<file path="src/rtl/mode_select.sv">
// rtl/mode_select.sv - push-button to animation mode selector (sync, debounce, short/long press)
module mode_select #(
  parameter int DEBOUNCE_CYCLES   = 50000,
  parameter int LONG_PRESS_CYCLES = 50000000,
  parameter int NUM_MODES         = 3
) (
  input  logic       clk,
  input  logic       rst,
  input  logic       btn_in,
  output logic [1:0] mode,
  output logic       mode_changed,
  output logic       btn_level
);

  localparam int DB_W   = (DEBOUNCE_CYCLES > 1) ? $clog2(DEBOUNCE_CYCLES) : 1;
  localparam int HOLD_W = (LONG_PRESS_CYCLES > 1) ? $clog2(LONG_PRESS_CYCLES) : 1;

  localparam logic [DB_W-1:0]   DB_LAST   = DB_W'(DEBOUNCE_CYCLES - 1);
  localparam logic [HOLD_W-1:0] HOLD_PRE  = HOLD_W'(LONG_PRESS_CYCLES - 2);
  localparam logic [HOLD_W-1:0] HOLD_LAST = HOLD_W'(LONG_PRESS_CYCLES - 1);
  localparam logic [1:0]        MODE_LAST = 2'(NUM_MODES - 1);

  typedef enum logic [1:0] {
    IDLE,
    PRESSED,
    LONG_HELD
  } state_t;

  logic              s1;
  logic              s2;
  logic [DB_W-1:0]   db_cnt;
  logic              btn_prev;
  state_t            state;
  state_t            state_n;
  logic [HOLD_W-1:0] hold;
  logic [HOLD_W-1:0] hold_n;
  logic [1:0]        mode_n;
  logic              changed_n;

  // Two-flop synchroniser for the asynchronous button input
  always_ff @(posedge clk) begin
    if (rst) begin
      s1 <= 1'b0;
      s2 <= 1'b0;
    end else begin
      s1 <= btn_in;
      s2 <= s1;
    end
  end

  // Debounce: accept a new level only after it has been stable for DEBOUNCE_CYCLES cycles
  always_ff @(posedge clk) begin
    if (rst) begin
      db_cnt    <= '0;
      btn_level <= 1'b0;
    end else if (s2 == btn_level) begin
      db_cnt <= '0;
    end else if (db_cnt == DB_LAST) begin
      btn_level <= s2;
      db_cnt    <= '0;
    end else begin
      db_cnt <= db_cnt + 1'b1;
    end
  end

  // Press FSM state, hold counter and registered mode outputs
  always_ff @(posedge clk) begin
    if (rst) begin
      state        <= IDLE;
      hold         <= '0;
      btn_prev     <= 1'b0;
      mode         <= 2'd0;
      mode_changed <= 1'b0;
    end else begin
      state        <= state_n;
      hold         <= hold_n;
      btn_prev     <= btn_level;
      mode         <= mode_n;
      mode_changed <= changed_n;
    end
  end

  // Next-state logic: a release before the long threshold advances the mode,
  // reaching the threshold while held forces mode 0 and the release is ignored
  always_comb begin
    state_n = state;
    hold_n  = hold;
    mode_n  = mode;
    case (state)
      IDLE: begin
        if (btn_level && !btn_prev) begin
          state_n = PRESSED;
          hold_n  = '0;
        end
      end
      PRESSED: begin
        if (!btn_level) begin
          state_n = IDLE;
          mode_n  = (mode == MODE_LAST) ? 2'd0 : mode + 2'd1;
        end else if (hold == HOLD_PRE) begin
          state_n = LONG_HELD;
          hold_n  = HOLD_LAST;
          mode_n  = 2'd0;
        end else begin
          hold_n = hold + 1'b1;
        end
      end
      LONG_HELD: begin
        if (!btn_level) begin
          state_n = IDLE;
        end
      end
      default: begin
        state_n = IDLE;
      end
    endcase
    changed_n = (mode_n != mode);
  end

endmodule

</file>
<file path="config.mk">
export PLATFORM = asap7
export DESIGN_NAME = mode_select
export DESIGN_NICKNAME = d
export VERILOG_FILES = /design/src/rtl/mode_select.sv
export SDC_FILE = /design/constraint.sdc
export NUM_CORES = 1
export LEC_CHECK = 0
export BUFFER_PORTS_ARGS = -buffer_cell BUFx2_ASAP7_75t_R
export CORE_MARGIN = 2.5
export CORE_UTILIZATION = 42
export CORNER = TC
export CTS_BUF_LIST = BUFx8_ASAP7_75t_R
export DETAILED_ROUTE_END_ITERATION = 8
export PLACE_DENSITY = 0.6
export SKIP_CTS_REPAIR_TIMING = 1
export SLEW_MARGIN = 10
export SYNTH_ARGS = -nofsm -noshare
export SYNTH_HDL_FRONTEND = slang
export SYNTH_SLANG_ARGS = --single-unit
</file>
<file path="constraint.sdc">
# times in ps, capacitances in fF
create_clock -name clk -period 780 [get_ports clk]
set_input_delay 39 -clock clk [delete_from_list [all_inputs] [get_ports clk]]
set_output_delay 39 -clock clk [all_outputs]
set_load 1 [all_outputs]
</file>
==> metrics.md, run 1 <==
| Metric | Value |
|---|---|
| Max-Cap Viols | `0` |
| First-pass GRT wire length | `917 um` |
| H-Tree Level Count | `2` |
| Num CTS Buffers | `5` |
| Logic pwr share | `1.4%` |
| Clock Sinks | `51` |
| Crit. Startpoint | `hold[1]$_SDFFE_PP0P_` |
| Post-Synthesis Cell Area | `35.09 um^2` |
| Most frequent cells in the layout | `DFFHQNx1, OR3x1, AND3x1, OR4x1, AND2x2` |
| Final number of hold-violating endpoints | `0` |
| Die outline area | `199.9 um^2` |
| Peak supply drop | `1469 uV` |
| Tot GR Track Use | `3.387%` |
| CTS tree | `done` |
| Most common cell after layout, fill and taps aside | `DFFHQNx1` |
| Top Ports | `7` |
| Placed Cells | `321` |
| Post-synthesis compound-gate area fraction | `8.683%` |
| DRT iter0 DRCs | `74` |
| Clk_skew | `3.473 ps` |
| Clock power share | `39.4%` |
| Crit Path Category | `reg -> reg` |
| Adder-Cell Fraction of Synth Area | `0%` |
| Post-synthesis xor/xnor area fraction | `7.769%` |
| Syn Area/Cell | `0.1360 um^2` |
| Tcrit/Tclk final | `41.97%` |
| Routed len/inst | `1.617 um` |
| Unrepaired setup endpoints after global routing | `no` |
| Clk root buf | `BUFx8` |
| Antenna cells | `0` |
| Sequential share of power | `59.2%` |
| P_int | `102.0 uW` |
| Slew Viols, Final | `0` |
| Simple-gate share of the synthesized area | `37.52%` |
| TNS Setup | `0 ps` |
| DR vias | `2,202` |
| Final Critical Period | `327.3 ps` |
| Sw frac | `21.97%` |
| Post-Route WL | `532 um` |
| Hold Startpoint | `btn_in` |
| Tightest Hold Check Type | `in -> reg` |
| Power, Total | `130.8 uW` |
| Antenna Nets Post-Route | `0` |
| Worst slew pin tran | `123.0 ps` |
| R2r startpoint | `hold[1]$_SDFFE_PP0P_` |
| Die Y | `14.14 um` |
| Placement Rows | `33` |
| Lkg Pwr | `0.03383 uW` |
| Clock slew seen by the registers of the worst setup and hold paths | `20 ps` |
| Syn Nets | `261` |
| Cell Pwr Density | `3446 nW/um^2` |
| Status | `complete, no violations` |
| Layout Utilization | `46.95%` |
| Clock buffer depth | `2` |
| Cells after synthesis | `258` |
| Drt drc | `0` |
| Vias in the first global route | `2,103` |
| Nets | `265` |
| Pre-Repair DR Iteration Count | `2` |
| Setup violators final | `0` |
| Psw | `28.73 uW` |
| Worst-Skew Late Latency | `50 ps` |
| GP Congestion | `0.5291` |
| Final non-filler cell total | `329` |
| Fraction of layout cells with a size suffix above 1 | `26.62%` |
| Fmax | `3055 MHz` |
| Register area share after synthesis | `42.38%` |
| Vias per cell | `6.693` |
| WP data required | `818 ps` |
| Starting Density | `43.42%` |
| Register bit total from synthesis | `51` |
| Synth cell types | `25` |
| Overflow after GRT | `0` |
| Relative slew slack | `61.57%` |
| Dpl hpwl | `382.8 um` |
| Arr. time, crit path | `365 ps` |
| Area Overhead vs Synth | `8.143%` |
| CP endpoint kind | `register` |
| Die W | `14.14 um` |
| Worst-path maximum fanout | `8` |
| Main combinational cell family by area after synthesis | `simple AND/OR/NAND/NOR gates` |
| Crit path launch type | `register` |
| Largest net degree at the start of global routing | `26` |
| Core area | `80.83 um^2` |
| Ys Warns | `1` |
| IO buf count | `6` |
[layout make-up]
type                            count  area [um^2]
Clock buffer                        5       0.8748
Timing Repair Buffer                6       0.4374
Multi-Input combinational cell    184        18.94
Inverter                           14       0.6124
Clock inverter                      3       0.2916
Sequential cell                    51        14.87
Tap cell                           66        1.925
Fill cell                         406        42.88
[sequential cells by signal, summed over array words and instances, names as in the netlist]
| signal | flops |
|---|---|
| db_cnt | 16 |
| state | 2 |
| btn_prev | 1 |
| mode | 2 |
| mode_changed | 1 |
| hold | 26 |
| btn_level | 1 |
| s2 | 1 |
| s1 | 1 |
[final timing paths]
kind	endpoint	slack, ps	cells past startpoint
max	hold[12]$_SDFFE_PP0P_	453	5
max reg2reg	hold[12]$_SDFFE_PP0P_	453	5
min reg2reg	s2$_SDFF_PP0_	51	1
min	s1$_SDFF_PP0_	7	2
[synth_stat cells]
cell / number / area share (%)
XOR2x2: 15 / 6.9
AO21x2: 1 / 0.29
OR5x1: 9 / 3.0
NAND3x1: 1 / 0.46
OR3x1: 25 / 6.2
AND2x2: 22 / 5.5
AO211x2: 1 / 0.66
NOR3x1: 1 / 0.46
BUFx2: 8 / 1.7
OR4x1: 23 / 6.7
INVx1: 14 / 1.7
AND3x1: 24 / 6.0
DFFHQNx1: 51 / 42
OR2x2: 6 / 1.5
OAI21x1: 10 / 3.3
AO21x1: 2 / 0.50
AO221x1: 1 / 0.42
NOR2x1: 8 / 2.0
AOI21x1: 2 / 0.66
OA21x2: 4 / 1.2
OA211x2: 5 / 1.7
NAND2x1: 16 / 4.0
XNOR2x2: 2 / 0.91
AND4x1: 6 / 1.7
BUFx3: 1 / 0.25
[critical path, cell delays in order, from the launching register on]
cell and delay [ps]:
DFFHQNx1 68, OR4x1 57, OR5x1 73, OR4x1 59
XOR2x2 40, AND2x2 19
[logic make-up after synthesis]
group | after synthesis
and+or+nand+nor | 141
DFF | 51
AOI/OAI and AO/OA | 26
buffers and inverters | 23
xor gates and xnor gates | 17
[through the flow]
stage	setup WS, ps	hold slack, ps	cell area (um^2)
final	452.7	7.125	37.95
after global routing	444.7	5.778	37.95
after CTS	455.0	5.742	37.95
after detailed placement	451.9	50.26	36.79
after global placement	455.4	51.08	36.79
after floorplan	469.0	45.05	35.09
[per-layer routing]
layer	wire length [um]	vias up	global-route usage, %
M1	-	928	-
M2	228	1191	7.476
M3	271	73	6.993
M4	23	10	1.238
M5	8	0	0.6309
M6	0	0	0
M7	0	-	0
[power by group through the flow]
stage	sequential [uW]	combinational, uW	clock (uW)
after floorplan	80.5	1.66	0
after global placement	80.5	1.83	0
after detailed placement	80.5	1.83	0
after CTS	77.5	1.83	52.7
after global routing	77.3	1.91	54.8
final	77.4	1.79	51.6
No activity file was read; power rests on OpenSTA's default activity.
==> run 2, diff against run 1 <==
- PLACE_DENSITY: 0.6 -> 0.62
- clock period: 780 -> 300 ps (I/O delays scaled with it)
==> metrics.md, run 2 (synthesis results as in run 1) <==
| Metric | Value |
|---|---|
| Status | `complete, no violations` |
| Max FFs per register | `26 (unchanged)` |
| Clock slew seen by the registers of the worst setup and hold paths | `21 ps (about the same)` |
| Die W | `14.14 um (unchanged)` |
| Drt drc | `0 (unchanged)` |
| Top Ports | `7 (unchanged)` |
| CP endpoint kind | `register` |
| Most flop-heavy register | `hold` |
| Area Overhead vs Synth | `16.04%` |
| Hold Path Cell Cnt | `3 (+1)` |
| Setup violators final | `0 (unchanged)` |
| Power, Total | `344.3 uW (+160%)` |
| First-pass GRT wire length | `959 um (+4.6%)` |
| Post-Route WL | `574 um (+7.9%)` |
| Tcrit/Tclk final | `94.85% (+53 points)` |
| Pre-Repair DR Iteration Count | `4 (+2)` |
| DRT iter0 DRCs | `98 (+32%)` |
| Relative slew slack | `67.62% (+6.1 points)` |
| R2r startpoint | `hold[15]$_SDFFE_PP0P_` |
| IO buf count | `6 (unchanged)` |
| Max stage delay on crit path | `66 ps (-7 ps)` |
| Routed len/inst | `1.590 um (-1.7%)` |
| Antenna cells | `0 (unchanged)` |
| Crit path launch type | `register` |
| R2r endpoint | `hold[22]$_SDFFE_PP0P_` |
| Multi-input logic area | `18.95 um^2 (about the same)` |
| CP cell instances | `OR4x1, OR4x1, OR4x1, XOR2x2, AND2x2` |
| Cell mode on critical path | `OR4x1` |
| Top flop regs | `hold: 26 flops, db_cnt: 16 flops` |
| Num CTS Buffers | `5 (unchanged)` |
| Vias in the first global route | `2,192 (+4.2%)` |
| Clk root buf | `BUFx8` |
| Tot GR Track Use | `3.584% (+0.20 points)` |
| Cell Pwr Density | `8454 nW/um^2 (+150%)` |
| Die Y | `14.14 um (unchanged)` |
| Max-Cap Viols | `0 (unchanged)` |
| Fraction of layout cells with a size suffix above 1 | `34.92% (+8.3 points)` |
| Lkg Pwr | `0.03988 uW (+18%)` |
| WHS Endpoint | `btn_prev$_SDFF_PP0_` |
| CTS tree | `done` |
| Slew Viols, Final | `0 (unchanged)` |
| Peak supply drop | `2251 uV (+53%)` |
| Fmax | `3514 MHz (+15%)` |
| Most common cell after layout, fill and taps aside | `DFFHQNx1` |
| Clk_skew | `4.239 ps (+0.7659 ps)` |
| Layout Utilization | `50.38% (+3.4 points)` |
| Unrepaired setup endpoints after global routing | `no` |
| Tightest Hold Check Type | `in -> reg` |
| Die outline area | `199.9 um^2 (unchanged)` |
| Vias per cell | `6.573 (-1.8%)` |
| Fill count | `391 (-3.7%)` |
| Core area | `80.83 um^2 (unchanged)` |
| Overflow after GRT | `0 (unchanged)` |
| Final Critical Period | `284.5 ps (-42.80 ps)` |
| Worst-path maximum fanout | `7 (-1)` |
| Register area | `14.87 um^2 (unchanged)` |
| Worst slew pin tran | `103.6 ps (-19.37 ps)` |
| Hold Startpoint | `rst` |
| Final number of hold-violating endpoints | `0 (unchanged)` |
| Dpl hpwl | `417.9 um (+9.2%)` |
| Internal reg-to-reg setup slack | `15 ps (-437 ps)` |
| WP data required | `338 ps (-479 ps)` |
| Nets | `297 (+12%)` |
| Slowest cell on crit path | `DFFHQNx1` |
| Most frequent cells in the layout | `DFFHQNx1, BUFx3, OR3x1, AND3x1, OR4x1` |
| Worst-Skew Late Latency | `50 ps (about the same)` |
| Clock Sinks | `51 (unchanged)` |
| Starting Density | `43.42% (unchanged)` |
| H-Tree Level Count | `2 (unchanged)` |
| Largest net degree at the start of global routing | `16 (-38%)` |
| DR vias | `2,373 (+7.8%)` |
| Placement Rows | `33 (unchanged)` |
| Antenna Nets Post-Route | `0 (unchanged)` |
| Clock buffer depth | `2 (unchanged)` |
| Arr. time, crit path | `323 ps (-42 ps)` |
| Crit Path Category | `reg -> reg` |
| Worst reg-to-reg path cell count | `5 (unchanged)` |
| GP Congestion | `0.5506 (+4.1%)` |
[run 2: layout make-up]
cell class	count	area share (%)
Tap cell	66	4.726
Inverter	14	1.504
Clock inverter	2	0.3222
Multi-Input combinational cell	184	46.54
Timing Repair Buffer	38	7.805
Sequential cell	51	36.52
Clock buffer	6	2.578
[run 2: worst max-delay path: cells and delay by family (launching register included)]
kind	cells	cell delay, ps
XOR/XNOR	1	35
flip-flops	1	66
AND/OR/NAND/NOR	4	172
[run 2: layer usage]
metal / routed length (um) / global-route usage (%) / vias to the layer above
M1: - / - / 992
M2: 250 / 8.376 / 1272
M3: 263 / 6.705 / 95
M4: 49 / 1.498 / 14
M5: 10 / 0.8751 / 0
M6: 0 / 0 / 0
M7: 0 / 0 / -
[run 2: power by group]
part	internal [uW]	leakage (uW)	switching, uW
clock	70.4	0.00156	66.4
sequential	201	0.0112	0.267
combinational	2.52	0.0272	3.60
[run 2: how the worst max path moves through the flow]
stage	start	to	slack, ps	cells after the start
after floorplan	hold[1]$_SDFFE_PP0P_	hold[12]$_SDFFE_PP0P_	-7	6
after global placement	hold[1]$_SDFFE_PP0P_	hold[12]$_SDFFE_PP0P_	9	5
after detailed placement	hold[1]$_SDFFE_PP0P_	hold[12]$_SDFFE_PP0P_	3	5
after CTS	hold[1]$_SDFFE_PP0P_	hold[12]$_SDFFE_PP0P_	3	5
after global routing	hold[1]$_SDFFE_PP0P_	hold[24]$_SDFFE_PP0P_	5	6
final	hold[15]$_SDFFE_PP0P_	hold[22]$_SDFFE_PP0P_	15	5
[run 2: through the flow]
stage | cells | cell area, um^2 | setup TNS [ps] | setup slack, ps | hold WS [ps]
floorplan | 258 | 35.09 | -13.17 | -7.226 | 21.05
global placement | 348 | 39.15 | 0 | 8.651 | 38.02
detailed placement | 348 | 39.15 | 0 | 2.767 | 38.39
CTS | 356 | 40.33 | 0 | 3.066 | -16.95
global route | 361 | 40.72 | 0 | 5.417 | 6.412
finish | 361 | 40.72 | 0 | 15.46 | 2.007
